Note: the PDK is modified. The flow below ran on IHP SG13G2 with a modified .lib file, in which the cells' delays, pin capacitances and power were randomly rescaled. The results are therefore not those of the original IHP SG13G2. The other PDK files (.lef, .gds, wire RC) are unchanged.

### src/rtl/div_unit.sv
`default_nettype none
// ============================================================================
//  Module   : div_unit
//  Purpose  : Multi-cycle radix-2 restoring divider serving DIV / DIVU in the
//             execute stage. One quotient bit is produced per RUN cycle; the
//             sign fix is applied in DONE, alongside the one-cycle ready pulse.
//  Ports    : clk        - rising-edge clock
//             rst        - asynchronous reset, active-high
//             a, b       - dividend / divisor (rs / rt in E stage)
//             signed_div - 1 = DIV (two's complement), 0 = DIVU
//             start      - request a new division (sampled in IDLE only)
//             annul      - pipeline flush, abandons the current operation
//             result     - {hi = remainder, lo = quotient}
//             ready      - one-cycle pulse, result valid
//             div_stall  - stall request to the hazard unit (combinational)
//  Options  : DIV_EARLY_EXIT_EN - when defined, divide-by-zero and |a| < |b|
//             finish in a single cycle (IDLE -> DONE).
//  Revision : 1.0 - initial release
// ============================================================================
module div_unit #(
    parameter int WIDTH = 32
) (
    input  logic                 clk,
    input  logic                 rst,
    input  logic [WIDTH-1:0]     a,
    input  logic [WIDTH-1:0]     b,
    input  logic                 signed_div,
    input  logic                 start,
    input  logic                 annul,
    output logic [2*WIDTH-1:0]   result,
    output logic                 ready,
    output logic                 div_stall
);

    localparam int              c_CNT_W   = (WIDTH > 1) ? $clog2(WIDTH) : 1;
    localparam logic [c_CNT_W-1:0] c_CNT_LAST = c_CNT_W'(WIDTH - 1);

    localparam logic [1:0] c_IDLE = 2'd0;
    localparam logic [1:0] c_RUN  = 2'd1;
    localparam logic [1:0] c_DONE = 2'd2;

    logic [1:0]           r_state;
    logic [1:0]           w_nextState;
    logic [c_CNT_W-1:0]   r_count;
    logic [WIDTH-1:0]     r_divisor;
    logic [WIDTH-1:0]     r_rem;
    logic [WIDTH-1:0]     r_quo;
    logic                 r_signQ;
    logic                 r_signR;
    logic [2*WIDTH-1:0]   r_result;

    logic                 w_aNeg;
    logic                 w_bNeg;
    logic [WIDTH-1:0]     w_absA;
    logic [WIDTH-1:0]     w_absB;
    logic                 w_bZero;
    logic                 w_accept;
    logic [WIDTH:0]       w_remShift;
    logic [WIDTH:0]       w_diff;
    logic                 w_borrow;
    logic [WIDTH-1:0]     w_fixedQuo;
    logic [WIDTH-1:0]     w_fixedRem;
    logic                 w_done;
`ifdef DIV_EARLY_EXIT_EN
    logic                 w_aLtB;
`endif

    // ------------------------------------------------------------------------
    // Operand conditioning
    // ------------------------------------------------------------------------
    assign w_aNeg   = signed_div & a[WIDTH-1];
    assign w_bNeg   = signed_div & b[WIDTH-1];
    // Magnitude of the most negative value wraps to itself, which read as an
    // unsigned WIDTH-bit number is exactly 2^(WIDTH-1): no extra bit needed.
    assign w_absA   = w_aNeg ? ({WIDTH{1'b0}} - a) : a;
    assign w_absB   = w_bNeg ? ({WIDTH{1'b0}} - b) : b;
    assign w_bZero  = (b == {WIDTH{1'b0}});
    assign w_accept = start & ~annul;
`ifdef DIV_EARLY_EXIT_EN
    assign w_aLtB   = (w_absA < w_absB);
`endif

    // ------------------------------------------------------------------------
    // One restoring step. The partial remainder is always below the divisor,
    // so the shifted value fits WIDTH+1 bits and the top bit of the
    // WIDTH+1-bit difference is a reliable borrow flag.
    // ------------------------------------------------------------------------
    assign w_remShift = {r_rem, r_quo[WIDTH-1]};
    assign w_diff     = w_remShift - {1'b0, r_divisor};
    assign w_borrow   = w_diff[WIDTH];

    assign w_fixedQuo = r_signQ ? ({WIDTH{1'b0}} - r_quo) : r_quo;
    assign w_fixedRem = r_signR ? ({WIDTH{1'b0}} - r_rem) : r_rem;

    // ------------------------------------------------------------------------
    // State register
    // ------------------------------------------------------------------------
    always_ff @(posedge clk or posedge rst) begin
        if (rst) begin
            r_state <= c_IDLE;
        end else begin
            r_state <= w_nextState;
        end
    end

    // ------------------------------------------------------------------------
    // Next-state and outputs
    // ------------------------------------------------------------------------
    always_comb begin
        w_nextState = r_state;
        div_stall   = 1'b0;
        w_done      = 1'b0;
        case (r_state)
            c_IDLE: begin
                div_stall = w_accept;
                if (w_accept) begin
`ifdef DIV_EARLY_EXIT_EN
                    w_nextState = (w_bZero | w_aLtB) ? c_DONE : c_RUN;
`else
                    w_nextState = c_RUN;
`endif
                end
            end
            c_RUN: begin
                div_stall = ~annul;
                if (annul) begin
                    w_nextState = c_IDLE;
                end else if (r_count == c_CNT_LAST) begin
                    w_nextState = c_DONE;
                end
            end
            c_DONE: begin
                w_done      = ~annul;
                w_nextState = c_IDLE;
            end
            default: begin
                w_nextState = c_IDLE;
            end
        endcase
    end

    // The fresh value is forwarded during DONE so it is valid alongside ready;
    // r_result keeps it afterwards. An annul in DONE shows the old value.
    assign ready  = w_done;
    assign result = w_done ? {w_fixedRem, w_fixedQuo} : r_result;

    // ------------------------------------------------------------------------
    // Datapath
    // ------------------------------------------------------------------------
    always_ff @(posedge clk or posedge rst) begin
        if (rst) begin
            r_count   <= '0;
            r_divisor <= '0;
            r_rem     <= '0;
            r_quo     <= '0;
            r_signQ   <= 1'b0;
            r_signR   <= 1'b0;
            r_result  <= '0;
        end else begin
            case (r_state)
                c_IDLE: begin
                    if (w_accept) begin
                        r_count   <= '0;
                        r_divisor <= w_absB;
                        if (w_bZero) begin
                            // Divide by zero reports raw a and all-ones with
                            // no sign fix. Iterating on a zero divisor yields
                            // exactly that, so only the signs are cleared.
`ifdef DIV_EARLY_EXIT_EN
                            r_rem <= a;
                            r_quo <= '1;
`else
                            r_rem <= '0;
                            r_quo <= a;
`endif
                            r_signQ <= 1'b0;
                            r_signR <= 1'b0;
                        end
`ifdef DIV_EARLY_EXIT_EN
                        else if (w_aLtB) begin
                            // Quotient 0, remainder |a|; the remainder sign
                            // fix restores the original a.
                            r_rem   <= w_absA;
                            r_quo   <= '0;
                            r_signQ <= 1'b0;
                            r_signR <= w_aNeg;
                        end
`endif
                        else begin
                            r_rem   <= '0;
                            r_quo   <= w_absA;
                            r_signQ <= w_aNeg ^ w_bNeg;
                            r_signR <= w_aNeg;
                        end
                    end
                end
                c_RUN: begin
                    r_rem   <= w_borrow ? w_remShift[WIDTH-1:0] : w_diff[WIDTH-1:0];
                    r_quo   <= {r_quo[WIDTH-2:0], ~w_borrow};
                    r_count <= r_count + 1'b1;
                end
                c_DONE: begin
                    if (!annul) begin
                        r_result <= {w_fixedRem, w_fixedQuo};
                    end
                end
                default: begin
                end
            endcase
        end
    end

endmodule
`default_nettype wire
### config.mk
export PLATFORM = ihp-sg13g2
export DESIGN_NAME = div_unit
export DESIGN_NICKNAME = d
export VERILOG_FILES = /design/src/rtl/div_unit.sv
export SDC_FILE = /design/constraint.sdc
export NUM_CORES = 1
export LEC_CHECK = 0
export BUFFER_PORTS_ARGS = -buffer_cell sg13g2_buf_2
export CAP_MARGIN = 20
export CORE_MARGIN = 17
export CORE_UTILIZATION = 53
export DETAILED_ROUTE_END_ITERATION = 10
export LIB_FILES = /design/modified/sg13g2_stdcell_typ_1p20V_25C.lib
export PLACE_DENSITY = 0.76
export SYNTH_ARGS = -nofsm -noshare
export SYNTH_HDL_FRONTEND = slang
export SYNTH_SLANG_ARGS = --single-unit
### constraint.sdc
create_clock -name clk -period 8.4 [get_ports clk]
set_input_delay 0.84 -clock clk [delete_from_list [all_inputs] [get_ports clk]]
set_output_delay 0.84 -clock clk [all_outputs]
set_load 0.02 [all_outputs]
### ihp-sg13g2_excerpts/config.mk
# Excerpt of ihp-sg13g2/config.mk
# The design's config.mk overrides what is set with ?=.
export DONT_USE_CELLS += \
sg13g2_lgcp_1 \
sg13g2_sighold \
sg13g2_slgcp_1 \
sg13g2_dfrbp_2
export IO_PLACER_V ?= Metal2
export IO_PLACER_H ?= Metal3
export CORE_MARGIN ?= 17.5
export PLACE_DENSITY ?= 0.65
export MIN_ROUTING_LAYER    ?= Metal2
export MAX_ROUTING_LAYER    ?= Metal5
### ihp-sg13g2_excerpts/tech.lef
# Excerpt of ihp-sg13g2/lef/sg13g2_tech.lef
LAYER Metal2
  TYPE ROUTING ;
  DIRECTION VERTICAL ;
  PITCH 0.48 ;
  WIDTH 0.20 ;
END Metal2
LAYER Metal3
  TYPE ROUTING ;
  DIRECTION HORIZONTAL ;
  PITCH 0.42 ;
  WIDTH 0.20 ;
END Metal3
LAYER Metal4
  TYPE ROUTING ;
  DIRECTION VERTICAL ;
  PITCH 0.48 ;
  WIDTH 0.20 ;
END Metal4
LAYER Metal5
  TYPE ROUTING ;
  DIRECTION HORIZONTAL ;
  PITCH 0.42 ;
  WIDTH 0.20 ;
END Metal5
# Excerpt of ihp-sg13g2/lef/sg13g2_stdcell.lef
SITE CoreSite
  CLASS CORE ;
  SIZE 0.48 BY 3.78 ;
END CoreSite
### ihp-sg13g2_excerpts/setRC.tcl
# Excerpt of ihp-sg13g2/setRC.tcl
# Resistance in kohm and capacitance in pF, per um of wire. Final timing uses extracted values instead.
set_layer_rc -layer Metal2 -resistance 2.53519E-03 -capacitance 1.69121E-04
set_layer_rc -layer Metal3 -resistance 1.54329E-03 -capacitance 1.82832E-04
set_layer_rc -layer Metal4 -resistance 6.31424E-04 -capacitance 1.66454E-04
set_layer_rc -layer Metal5 -resistance 6.84051E-04 -capacitance 8.57431E-05
set_wire_rc -signal -resistance 2.07259E-03 -capacitance 1.73072E-04
set_wire_rc -clock -resistance 2.48603E-03 -capacitance 1.44812E-04
### ihp-sg13g2_excerpts/modified/cells.lib
/* modified .lib: these are not the original PDK's values */
/* Excerpt of the modified library that the flow read. It holds, for a selection of cell families,
   the type with the most total area after synthesis of the first run. It also covers part of the
   worst setup path after layout of the first run. Some of that path's arcs have their delay table,
   with only the index points near the path's slews and loads. Of an arc's conditions, only those
   that set its delay on the path are kept. Further tables are examples, with their first few index
   points only. Everything else is left out. */
/* /design/modified/sg13g2_stdcell_typ_1p20V_25C.lib (modified) */
library (sg13g2_stdcell_typ_1p20V_25C) {
  delay_model : table_lookup;
  capacitive_load_unit (1,pf);
  leakage_power_unit : "1pW";
  time_unit : "1ns";
  voltage_unit : "1V";
  nom_voltage : 1.2;
  power_lut_template (POWER_7x7ds1) {
    variable_1 : input_transition_time;
    variable_2 : total_output_net_capacitance;
  }
  lu_table_template (TIMING_DELAY_7x7ds1) {
    variable_1 : input_net_transition;
    variable_2 : total_output_net_capacitance;
  }
  power_lut_template (passive_POWER_7x1ds1) {
    variable_1 : input_transition_time;
  }
  cell (sg13g2_a221oi_1) {
    area : 14.5152;
    pin (Y) {
      direction : "output";
      function : "!((A1*A2)+(B1*B2)+C1)";
      max_capacitance : 0.3;
      timing () {
        related_pin : "B2";
        timing_sense : negative_unate;
        timing_type : combinational;
        when : "(A1 * !A2 * B1 * !C1)";
        cell_rise (TIMING_DELAY_7x7ds1) {
          index_1 ("0.0966, 0.174, 0.3294");
          index_2 ("0.0234, 0.039, 0.0648");
          values ( \
            "0.52664, 0.741275, 1.09576", \
            "0.568372, 0.783267, 1.13728", \
            "0.648943, 0.867781, 1.22313" \
          );
        }
      }
    }
    pin (A1) {
      direction : "input";
      capacitance : 0.00379718;
    }
    pin (A2) {
      direction : "input";
      capacitance : 0.00384316;
    }
    pin (B1) {
      direction : "input";
      capacitance : 0.0037434;
    }
    pin (B2) {
      direction : "input";
      capacitance : 0.00386636;
    }
    pin (C1) {
      direction : "input";
      capacitance : 0.00365555;
    }
  }
  cell (sg13g2_a22oi_1) {
    area : 10.8486;
    cell_leakage_power : 188.856;
    pin (Y) {
      direction : "output";
      function : "!((A1*A2)+(B1*B2))";
      max_capacitance : 0.3;
    }
    pin (A1) {
      direction : "input";
      capacitance : 0.00397262;
    }
    pin (A2) {
      direction : "input";
      capacitance : 0.00396248;
    }
    pin (B1) {
      direction : "input";
      capacitance : 0.00388847;
    }
    pin (B2) {
      direction : "input";
      capacitance : 0.0038597;
    }
  }
  cell (sg13g2_and2_1) {
    area : 9.072;
    cell_leakage_power : 205.039;
    pin (X) {
      direction : "output";
      function : "(A*B)";
      max_capacitance : 0.3;
      timing () {
        related_pin : "A";
        timing_sense : positive_unate;
        timing_type : combinational;
        cell_rise (TIMING_DELAY_7x7ds1) {
          index_1 ("0.0186, 0.0966, 0.174");
          index_2 ("0.001, 0.0234");
          values ( \
            "0.118673, 0.241797", \
            "0.176292, 0.301159", \
            "0.214104, 0.340449" \
          );
        }
      }
    }
    pin (A) {
      direction : "input";
      capacitance : 0.0031782;
    }
    pin (B) {
      direction : "input";
      capacitance : 0.00317015;
    }
  }
  cell (sg13g2_buf_1) {
    area : 7.2576;
    cell_leakage_power : 86.0473;
    pin (X) {
      direction : "output";
      function : "A";
      max_capacitance : 0.3;
      timing () {
        related_pin : "A";
        timing_sense : positive_unate;
        timing_type : combinational;
        cell_rise (TIMING_DELAY_7x7ds1) {
          index_1 ("0.0186, 0.0966, 0.174, 0.3294");
          index_2 ("0.0234, 0.039, 0.0648");
          values ( \
            "0.172973, 0.238337, 0.346228", \
            "0.223842, 0.289312, 0.397035", \
            "0.256168, 0.321515, 0.429419", \
            "0.304056, 0.369279, 0.476695" \
          );
        }
      }
    }
    pin (A) {
      direction : "input";
      capacitance : 0.00196915;
    }
  }
  cell (sg13g2_dfrbpq_1) {
    area : 48.9888;
    cell_leakage_power : 403.308;
    pin (Q) {
      direction : "output";
      function : "IQ";
      max_capacitance : 0.3;
      timing () {
        related_pin : "CLK";
        timing_sense : non_unate;
        timing_type : rising_edge;
        cell_rise (TIMING_DELAY_7x7ds1) {
          index_1 ("0.0186, 0.0966");
          index_2 ("0.001, 0.0234, 0.039");
          values ( \
            "0.259478, 0.367783, 0.439688", \
            "0.321846, 0.431105, 0.503202" \
          );
        }
      }
    }
    pin (CLK) {
      direction : "input";
      capacitance : 0.00321283;
      internal_power () {
        rise_power (passive_POWER_7x1ds1) {
          index_1 ("0.0186, 0.0966, 0.174");
          values ( \
            "0.00773276, 0.00746235, 0.00748083" \
          );
        }
      }
    }
    pin (D) {
      direction : "input";
      capacitance : 0.00164676;
    }
    pin (RESET_B) {
      direction : "input";
      capacitance : 0.00590053;
    }
    ff (IQ,IQN) {
      clear : "RESET_B'";
      clocked_on : "CLK";
      next_state : "D";
    }
  }
  cell (sg13g2_inv_1) {
    area : 5.4432;
    cell_leakage_power : 97.655;
    pin (Y) {
      direction : "output";
      function : "!(A)";
      max_capacitance : 0.3;
      timing () {
        related_pin : "A";
        timing_sense : negative_unate;
        timing_type : combinational;
        cell_rise (TIMING_DELAY_7x7ds1) {
          index_1 ("0.0186, 0.0966, 0.174");
          index_2 ("0.001, 0.0234");
          values ( \
            "0.037839, 0.15621", \
            "0.0732935, 0.234377", \
            "0.0910051, 0.296295" \
          );
        }
      }
    }
    pin (A) {
      direction : "input";
      capacitance : 0.00301082;
    }
  }
  cell (sg13g2_mux2_1) {
    area : 18.144;
    cell_leakage_power : 248.802;
    pin (X) {
      direction : "output";
      function : "(!S*A0)+(S*A1)";
      max_capacitance : 0.3;
      timing () {
        related_pin : "S";
        timing_sense : negative_unate;
        timing_type : combinational;
        when : "(A0 * !A1)";
        cell_fall (TIMING_DELAY_7x7ds1) {
          index_1 ("0.174, 0.3294, 0.6408");
          index_2 ("0.001, 0.0234");
          values ( \
            "0.355609, 0.476842", \
            "0.411759, 0.533164", \
            "0.493887, 0.615336" \
          );
        }
      }
    }
    pin (A0) {
      direction : "input";
      capacitance : 0.00275274;
    }
    pin (A1) {
      direction : "input";
      capacitance : 0.00285576;
    }
    pin (S) {
      direction : "input";
      capacitance : 0.00499981;
    }
  }
  cell (sg13g2_nand2_1) {
    area : 7.2576;
    cell_leakage_power : 73.121;
    pin (Y) {
      direction : "output";
      function : "!(A*B)";
      max_capacitance : 0.3;
      timing () {
        related_pin : "A";
        timing_sense : negative_unate;
        timing_type : combinational;
        cell_fall (TIMING_DELAY_7x7ds1) {
          index_1 ("0.0186, 0.0966, 0.174, 0.3294");
          index_2 ("0.001, 0.0234");
          values ( \
            "0.0503493, 0.207317", \
            "0.0883951, 0.27655", \
            "0.10984, 0.336001", \
            "0.139168, 0.429449" \
          );
        }
      }
      internal_power () {
        related_pin : "B";
        rise_power (POWER_7x7ds1) {
          index_1 ("0.0186, 0.0966, 0.174");
          index_2 ("0.001, 0.0234");
          values ( \
            "0.00128516, 0.00138236", \
            "0.00118465, 0.00129268", \
            "0.0012613, 0.00125205" \
          );
        }
      }
    }
    pin (A) {
      direction : "input";
      capacitance : 0.00305909;
    }
    pin (B) {
      direction : "input";
      capacitance : 0.00315681;
    }
  }
  cell (sg13g2_nor4_1) {
    area : 10.8864;
    cell_leakage_power : 119.714;
    pin (Y) {
      direction : "output";
      function : "!(A+B+C+D)";
      max_capacitance : 0.3;
      timing () {
        related_pin : "A";
        timing_sense : negative_unate;
        timing_type : combinational;
        cell_rise (TIMING_DELAY_7x7ds1) {
          index_1 ("0.174, 0.3294");
          index_2 ("0.001, 0.0234");
          values ( \
            "0.297063, 0.804606", \
            "0.340318, 0.868857" \
          );
        }
      }
    }
    pin (A) {
      direction : "input";
      capacitance : 0.00253874;
    }
    pin (B) {
      direction : "input";
      capacitance : 0.00255255;
    }
    pin (C) {
      direction : "input";
      capacitance : 0.00252648;
    }
    pin (D) {
      direction : "input";
      capacitance : 0.0024077;
    }
  }
  cell (sg13g2_o21ai_1) {
    area : 9.072;
    cell_leakage_power : 110.177;
    pin (Y) {
      direction : "output";
      function : "!((A1+A2)*B1)";
      max_capacitance : 0.3;
      timing () {
        related_pin : "A2";
        timing_sense : negative_unate;
        timing_type : combinational;
        cell_fall (TIMING_DELAY_7x7ds1) {
          index_1 ("0.174, 0.3294");
          index_2 ("0.001, 0.0234");
          values ( \
            "0.109896, 0.288572", \
            "0.131841, 0.356545" \
          );
        }
      }
      internal_power () {
        related_pin : "B1";
        rise_power (POWER_7x7ds1) {
          index_1 ("0.0186, 0.0966, 0.174");
          index_2 ("0.001, 0.0234");
          values ( \
            "0.00157079, 0.00204713", \
            "0.00142854, 0.00182821", \
            "0.00156606, 0.00169404" \
          );
        }
      }
    }
    pin (A1) {
      direction : "input";
      capacitance : 0.00364127;
    }
    pin (A2) {
      direction : "input";
      capacitance : 0.00360785;
    }
    pin (B1) {
      direction : "input";
      capacitance : 0.0034664;
    }
  }
  cell (sg13g2_or2_1) {
    area : 9.072;
    pin (X) {
      direction : "output";
      function : "(A+B)";
      max_capacitance : 0.3;
      timing () {
        related_pin : "A";
        timing_sense : positive_unate;
        timing_type : combinational;
        cell_rise (TIMING_DELAY_7x7ds1) {
          index_1 ("0.0966, 0.174, 0.3294, 0.6408");
          index_2 ("0.001, 0.0234, 0.039, 0.0648");
          values ( \
            "0.100078, 0.17123, 0.21776, 0.294398", \
            "0.125722, 0.197804, 0.244291, 0.320858", \
            "0.162841, 0.236953, 0.283329, 0.36018", \
            "0.212649, 0.294916, 0.3407, 0.416565" \
          );
        }
      }
    }
    pin (A) {
      direction : "input";
      capacitance : 0.00227125;
    }
    pin (B) {
      direction : "input";
      capacitance : 0.00211335;
    }
  }
  cell (sg13g2_or4_1) {
    area : 14.5152;
    cell_leakage_power : 153.895;
    pin (X) {
      direction : "output";
      function : "(A+B+C+D)";
      max_capacitance : 0.3;
    }
    pin (A) {
      direction : "input";
      capacitance : 0.00238082;
    }
    pin (B) {
      direction : "input";
      capacitance : 0.00229738;
    }
    pin (C) {
      direction : "input";
      capacitance : 0.00226724;
    }
    pin (D) {
      direction : "input";
      capacitance : 0.00219171;
    }
  }
  cell (sg13g2_xnor2_1) {
    area : 14.5152;
    cell_leakage_power : 278.517;
    pin (Y) {
      direction : "output";
      function : "!(A^B)";
      max_capacitance : 0.3;
      timing () {
        related_pin : "A";
        timing_sense : non_unate;
        timing_type : combinational;
        cell_rise (TIMING_DELAY_7x7ds1) {
          index_1 ("0.0186, 0.0966");
          index_2 ("0.001, 0.0234");
          values ( \
            "0.0707149, 0.24234", \
            "0.106519, 0.284158" \
          );
        }
      }
    }
    pin (A) {
      direction : "input";
      capacitance : 0.00528448;
    }
    pin (B) {
      direction : "input";
      capacitance : 0.00478301;
    }
  }
}
(results with the modified .lib)
; ---- The excerpt's cells in the synthesized netlist of the first run
[synth_cell_usage]
columns = lib_cell, n, area_um2
row1 = dfrbpq_1, 169, 8279.1
row2 = o21ai_1, 202, 1832.5
row3 = nand2_1, 214, 1553.1
row4 = buf_1, 212, 1538.6
row5 = xnor2_1, 97, 1408.0
row6 = nor4_1, 98, 1066.9
row7 = mux2_1, 34, 616.9
row8 = or4_1, 33, 479.0
row9 = a22oi_1, 44, 477.3
row10 = inv_1, 82, 446.3
row11 = a221oi_1, 16, 232.2
row12 = or2_1, 20, 181.4
row13 = and2_1, 17, 154.2
row14 = other types (24), 471, 4839.0
row15 = all cells, 1709, 23104.7

; ---- Worst setup path after layout of the first run, arc by arc
; With extracted wires. A load is pins plus wire; the timer also models wire resistance, so a delay can differ from the table's value at that load.
[layout_launch]
kind = reg2reg
launch_clock_arrival_ns = 0.5661
[layout_arcs]
columns = lib_cell, pins, edges, wire_delay_in_ns, in_slew_ns, fanout, load_cap_pF, arc_delay_ns, out_arrival_ns
row1 = dfrbpq_1, CLK to Q, rise to rise, 0.0000, 0.0431, 7, 0.0304, 0.4199, 0.9860
row2 = nor2b_1, B_N to Y, rise to rise, 0.0001, 0.2138, 3, 0.0144, 0.4017, 1.3878
row3 = o21ai_1, A2 to Y, rise to fall, 0.0001, 0.2786, 1, 0.0065, 0.1758, 1.5636
row4 = a22oi_1, B2 to Y, fall to rise, 0.0001, 0.1122, 2, 0.0142, 0.2565, 1.8202
row5 = a221oi_1, A2 to Y, rise to fall, 0.0004, 0.2416, 3, 0.0136, 0.3067, 2.1273
row6 = nor4_1, A to Y, fall to rise, 0.0001, 0.2225, 2, 0.0076, 0.4610, 2.5884
row7 = nor3_1, A to Y, rise to fall, 0.0001, 0.3665, 5, 0.0260, 0.4421, 3.0306
row8 = a221oi_1, B2 to Y, fall to rise, 0.0004, 0.3005, 6, 0.0354, 0.8008, 3.8318
row9 = a21o_1, B1 to X, rise to rise, 0.0013, 0.7780, 2, 0.0110, 0.3578, 4.1908
row10 = nand2_1, A to Y, rise to fall, 0.0001, 0.1178, 3, 0.0144, 0.2126, 4.4036
row11 = a221oi_1, A1 to Y, fall to rise, 0.0000, 0.1983, 2, 0.0078, 0.3471, 4.7508
row12 = buf_1, A to X, rise to rise, 0.0001, 0.2685, 8, 0.0296, 0.3109, 5.0618
row13 = or2_1, A to X, rise to rise, 0.0001, 0.1912, 6, 0.0307, 0.2237, 5.2856
row14 = buf_1, A to X, rise to rise, 0.0002, 0.1399, 6, 0.0342, 0.2867, 5.5725
row15 = buf_1, A to X, rise to rise, 0.0013, 0.2183, 7, 0.0455, 0.3617, 5.9355
row16 = mux2_1, S to X, rise to fall, 0.0005, 0.2858, 1, 0.0058, 0.4217, 6.3577
row17 = or4_1, A to X, fall to fall, 0.0001, 0.0839, 1, 0.0025, 0.2292, 6.5869
[layout_capture]
t_arrival_ns = 6.5869
required_time_ns = 8.7760
slack_ns = 2.1891

(results with the modified .lib)
==> impl_metrics.env, run 1 <==
export IMPL_status="complete, but fails checks"
export IMPL_violations="fanout limit"
export IMPL_ys_warn_count=1
export IMPL_ys_types=37
export IMPL_cts_setup_buffers=0
export IMPL_whs_endpoint="r_result[52]"
export IMPL_num_vias=12000
export IMPL_cts_tree="done"
export IMPL_crit_chain="nor2b_1 > o21ai_1 > a22oi_1 > a221oi_1 > nor4_1 > nor3_1 > a221oi_1 > a21o_1 > nand2_1 > a221oi_1 > buf_1 > or2_1 > buf_1 > buf_1 > mux2_1 > or4_1"
export IMPL_cts_resized=0
export IMPL_layout_setup_ws_ps=2190
export IMPL_hp_class="reg -> reg"
export IMPL_fin_skew_ps=11.9
export IMPL_max_slew_worst_pin_slew_ps=778
export IMPL_routedWlPerCell_um=26.3
export IMPL_ys_seq_elements=169
export IMPL_dr_wl_metal4_um=1500
export IMPL_critPathMaxStageDelay_ps=800
export IMPL_slowest_stage="a221oi_1"
export IMPL_finalMaxSlewViolations=0
export IMPL_drv_cap=0
export IMPL_grt_pass1_wl_um=76400
export IMPL_grtUsageTotal=0.108
export IMPL_synth_largest_area_cell="dfrbpq_1"
export IMPL_cts_htree_levels=5
export IMPL_stdcell_count=1829
export IMPL_min_from="r_result[52]"
export IMPL_clk_latency_ps=570
export IMPL_taps=0
export IMPL_hold_depth=2
export IMPL_firstDrtPassIters=5
export IMPL_dp_cells=1771
export IMPL_drt_wl_total_um=48100
export IMPL_syn_nets=1778
export IMPL_cts_root_buf="buf_8"
export IMPL_critical_path_required_ps=8780
export IMPL_cts_buffers=49
export IMPL_dpl_hpwl_um=38200
export IMPL_relSlewSlack=0.690
export IMPL_final_common_cell="nand2_1"
export IMPL_area_delta_synth_final_pct=9.23
export IMPL_yosysSeqAreaShare=0.358
export IMPL_fin_setup_tns_ps=0
export IMPL_drc_errors=0
export IMPL_pre_cts_ws_ps=2120
export IMPL_ios=135
export IMPL_vdd_drop_max_v=0.00404
export IMPL_nNetsFinal=1891
export IMPL_via_per_inst=6.54
export IMPL_clk_pin_slew_ps=40
export IMPL_reg2reg_to="r_rem[6]"
export IMPL_layout_drive_gt1_share=0.111
export IMPL_finalHoldViolCount=0
export IMPL_rsz0062_at_grt="false"
export IMPL_globalplace_congestion=0.521
export IMPL_power_density_nw_per_um2=114
export IMPL_power_mw=2.88
export IMPL_hold_buffers=0
export IMPL_grt_max_degree=17
export IMPL_reg2reg_slack_ps=2190
export IMPL_start_kind="flop"
export IMPL_synth_area_leaders="dfrbpq_1, o21ai_1, nand2_1"
export IMPL_cp_arrival_ps=6590
export IMPL_clockBufferDepth=3
export IMPL_cp_end_kind="flop"
export IMPL_die_area_um2=59000
export IMPL_initial_core_util=0.543
export IMPL_worstReg2RegStart="r_divisor[0]"
export IMPL_synth_cells=1709
export IMPL_drv_fanout=1
export IMPL_fp_dieW_um=243
export IMPL_antenna_cells=0
export IMPL_critPathMaxFanout=8
export IMPL_fill_cells=2346
export IMPL_layout_common_cells="nand2_1, o21ai_1, buf_1"
export IMPL_clock_sinks=169
export IMPL_wl_metal2_um=22900
export IMPL_coreArea_um2=42500
export IMPL_reg2reg_depth=16
export IMPL_fp_row_count=54
export IMPL_synth_area_per_cell_um2=13.5
export IMPL_syn_area_um2=23100
export IMPL_grt_pass1_vias=12000
export IMPL_synth_top_area_frac=0.358
export IMPL_leakagePower_nw=1110
export IMPL_die_h_um=243
export IMPL_grt_ovfl_total=0
export IMPL_ant_nets=0
export IMPL_first_iter_violations=863
export IMPL_setup_viol=0
export IMPL_max_freq_ghz=0.161
export IMPL_portBuffers=134
export IMPL_top_layer="Metal5"
export IMPL_finalCriticalPeriod_ps=6210
export IMPL_antenna_found_initial=0
export IMPL_period_share=0.739
export IMPL_postLayoutCoreUtil=0.594
export IMPL_path_class="reg -> reg"
export IMPL_wl_metal3_um=23600
-- stage by stage --
stage          hold slack [ps]  cell area (um2)
2_1_floorplan              461            23100
3_3_place_gp               486            23600
3_5_place_dp               496            23600
4_1_cts                    517            25200
5_1_grt                    540            25200
6_report                   514            25200
-- worst max path at each step --
stage	start	end	slack, ps	cells past startpoint
after floorplan	rst	r_count[0]	480	1
after global placement	b[0]	r_quo[6]	2270	15
after detailed placement	b[0]	r_quo[14]	2120	16
after CTS	r_rem[1]	result[63]	2280	15
after global routing	r_rem[1]	result[63]	1710	15
final	r_divisor[0]	r_rem[6]	2190	16
-- final cells by class --
type	count	area [um2]	share of cell area
sequential	169	8280	0.328
inverter	82	446	0.0177
clock buffer	58	1630	0.0648
multi-input combinational	1214	12400	0.492
timing repair buffer	306	2460	0.0976
-- worst max-delay path: cells and delay by family (launching register included) --
kind | cells | cell delay, ps
buf+inv | 3 | 960
mux | 1 | 420
compound gates | 6 | 2260
simple gates | 6 | 1960
flops | 1 | 420
-- cell usage after synthesis --
cell	number
nand4_1	17
buf_1	212
buf_4	1
and4_1	2
nand2_1	214
mux2_1	34
xor2_1	53
nor3_1	43
or4_1	33
nor4_1	98
buf_8	4
o21ai_1	202
buf_16	2
nor2_1	68
nand2b_1	37
nand3_1	68
xnor2_1	97
dfrbpq_1	169
nor4_2	4
nand2b_2	1
nand2_2	2
nor2b_1	57
or3_1	15
nor2_2	1
a21oi_1	44
a21oi_2	1
nor3_2	1
and2_1	17
buf_2	25
a21o_1	7
a221oi_1	16
or2_1	20
nand3b_1	11
and4_2	1
a22oi_1	44
and3_1	6
inv_1	82
-- per-layer routing --
metal | GRT usage | vias up
Metal5 | 0 | -
Metal2 | 0.246 | 5499
Metal4 | 0.000444 | 6
Metal1 | - | 6127
Metal3 | 0.189 | 323
-- kinds of logic (layout without fill, tap and decap cells) --
kind of cell,Yosys count,count (layout),synth area share
XOR/XNOR,150,150,0.0942
AO/OA/AOI/OAI,314,314,0.132
multiplexers,34,34,0.0267
flip-flops,169,169,0.358
AND/OR/NAND/NOR,716,716,0.285
buffers and inverters,326,446,0.104
-- where the power goes --
| part | switching, mW | internal (mW) | total [mW] |
|---|---|---|---|
| clock | 0.275 | 0.467 | 0.743 |
| sequential | 0.136 | 0.902 | 1.04 |
| combinational | 0.693 | 0.406 | 1.10 |
| total | 1.10 | 1.77 | 2.88 |
-- sequential cells by signal (all words and copies together) (netlist names) --
signal / count
r_count: 5
r_divisor: 32
r_quo: 32
r_rem: 32
r_result: 64
r_signQ: 1
r_signR: 1
r_state: 2
(Power assumes the default switching activity.)
==> inputs of run 2 (changes only) <==
- ABC_AREA: not set -> 1
- PLACE_DENSITY: 0.76 -> 0.78
- clock period: 8.4 -> 5.52 ns (I/O delays scaled with it)
(results with the modified .lib)
==> run 2 against run 1 <==
  * The flow finishes with violations (fanout limit, setup timing)
  * Sequential power grew 43%
  * Register-to-register slack lost 2800 ps
  * Clock skew grew 6.9 ps
  * Final cell count grew 5.7%
  * Clock power grew 52%
  * Global-route usage grew 0.82 points
  * Critical endpoint is now result[42]
  * Largest cell class unchanged
  * Highest routed layer unchanged
==> impl_metrics.env, run 2 <==
export IMPL_startpoint="r_rem[1]"
export IMPL_synth_main_ff_cell="dfrbpq_1"
export IMPL_period_share=1.27
export IMPL_area_delta_synth_final_pct=29.3
export IMPL_finalMaxSlewViolations=0
export IMPL_coreArea_um2=36300
export IMPL_leakagePower_nw=802
export IMPL_nNetsFinal=1996
export IMPL_yosysSeqAreaShare=0.421
export IMPL_routedWlPerCell_um=23.9
export IMPL_largest_register_ffs=64
export IMPL_status="complete, but fails checks"
export IMPL_cts_tree="done"
export IMPL_path_class="reg -> out"
export IMPL_hp_class="in -> reg"
export IMPL_synth_top_area_frac=0.421
export IMPL_globalplace_congestion=0.497
export IMPL_layout_setup_ws_ps=-1510
export IMPL_cp_end_kind="output port"
export IMPL_syn_area_um2=19700
export IMPL_via_per_inst=5.90
export IMPL_power_mw=4.27
export IMPL_max_freq_ghz=0.142
export IMPL_grt_pass1_wl_um=71200
export IMPL_drt_wl_total_um=46300
export IMPL_min_from="annul"
export IMPL_synth_cells=1439
export IMPL_fp_row_count=50
export IMPL_layout_drive_gt1_share=0.192
export IMPL_pre_cts_ws_ps=-873
export IMPL_violations="fanout limit, setup timing"
export IMPL_ys_seq_elements=169
export IMPL_worstReg2RegStart="r_rem[0]"
export IMPL_postLayoutCoreUtil=0.700
export IMPL_finalCriticalPeriod_ps=7030
export IMPL_hold_buffers=0
export IMPL_critical_path_required_ps=4970
export IMPL_cp_arrival_ps=6480
export IMPL_synth_largest_area_cell="dfrbpq_1"
export IMPL_cts_root_buf="buf_8"
export IMPL_dpl_hpwl_um=32100
export IMPL_ys_warn_count=1
export IMPL_portBuffers=134
export IMPL_max_slew_worst_pin_slew_ps=691
export IMPL_num_vias=11400
export IMPL_cts_buffers=49
export IMPL_clock_sinks=169
export IMPL_antenna_cells=0
export IMPL_drv_fanout=1
export IMPL_power_density_nw_per_um2=168
export IMPL_die_h_um=227
export IMPL_fin_skew_ps=18.8
export IMPL_syn_nets=1508
export IMPL_setup_viol=89
export IMPL_first_iter_violations=866
export IMPL_crit_top_cell="buf_1"
export IMPL_synth_area_per_cell_um2=13.7
export IMPL_yosysMostFrequentCell="nor2_1"
export IMPL_taps=0
export IMPL_regMostFlops="r_result"
export IMPL_synth_common_cells="nor2_1, nand2_1, dfrbpq_1, o21ai_1, a21oi_1"
export IMPL_ant_nets=0
export IMPL_clockBufferDepth=3
export IMPL_hold_slack_ps=313
export IMPL_grt_max_degree=17
export IMPL_clk_latency_ps=580
export IMPL_critPathMaxStageDelay_ps=330
export IMPL_vdd_drop_max_v=0.00313
export IMPL_final_common_cell="buf_1"
export IMPL_ios=135
export IMPL_critPathMaxFanout=2
export IMPL_die_area_um2=51300
export IMPL_rsz0062_at_grt="true"
export IMPL_fin_setup_tns_ps=-36630
export IMPL_grt_ovfl_total=0
export IMPL_synth_area_leaders="dfrbpq_1, nor2_1, xnor2_1"
export IMPL_initial_core_util=0.542
export IMPL_firstDrtPassIters=5
export IMPL_ys_types=34
export IMPL_finalHoldViolCount=0
export IMPL_slowest_stage="dfrbpq_2"
export IMPL_clk_pin_slew_ps=50
export IMPL_antenna_found_initial=0
export IMPL_layout_common_cells="buf_1, nor2_1, dfrbpq_1"
export IMPL_relSlewSlack=0.724
export IMPL_fp_dieW_um=227
export IMPL_grtUsageTotal=0.116
export IMPL_start_kind="flop"
export IMPL_drc_errors=0
export IMPL_grt_pass1_vias=11000
export IMPL_drv_cap=0
export IMPL_cts_htree_levels=5
==> run 2: timing repair <==
item	in CTS	in global routing
setup buffers	132	72
endpoints found under the hold margin	0	0
resized for setup	63	70
setup endpoints to repair	83	109
pin swaps	28	43
==> run 2: cells by family (layout without fill, tap and decap cells) <==
kind of cell	count (synthesis)	after routing	synth area share
AOI/OAI and AO/OA	315	315	0.147
buffers and inverters	223	718	0.0783
xor gates and xnor gates	148	148	0.109
and+or+nand+nor	584	584	0.244
DFF	169	169	0.421
==> run 2: report_power, final <==
part / internal, mW / total (mW) / switching (mW)
sequential: 1.37 / 1.49 / 0.124
combinational: 0.604 / 1.64 / 1.04
clock: 0.710 / 1.13 / 0.418
==> run 2: metal layers <==
layer	GRT usage	wire length, um	vias to the layer above
Metal5	0	142	-
Metal1	-	-	5742
Metal3	0.174	18800	538
Metal4	0.00664	3340	15
Metal2	0.297	24000	5106
==> run 2: stage by stage <==
| step | cells | cell area (um2) |
|---|---|---|
| after CTS | 1931 | 24900 |
| after global placement | 1744 | 22000 |
| after detailed placement | 1744 | 22000 |
| final | 1934 | 25400 |
| after floorplan | 1439 | 19700 |
| after global routing | 1934 | 25400 |
==> run 2: critical path: cells and delay by family, from the launching register on <==
family,cells,cell delay [ps]
simple gates,7,1380
flops,1,330
buf+inv,32,3760
xor+xnor,1,230
compound gates,1,180
==> run 2: cell type report <==
class	instances	area, um2
clock buffer	58	1630
fill	1641	10900
inverter	152	898
multi-input combinational	1047	10200
sequential	169	8290
timing repair buffer	508	4440
==> run 2: worst paths after layout <==
check                               to  slack, ps  depth (start not counted)
max                         result[42]      -1510                         41
min                         r_state[1]        310                          2
max reg2reg                   r_rem[3]       -650                         36
min reg2reg                 r_count[3]        560                          1
max in group asynchronous  r_result[9]       3300                          6
min in group asynchronous     r_rem[1]        560                          2
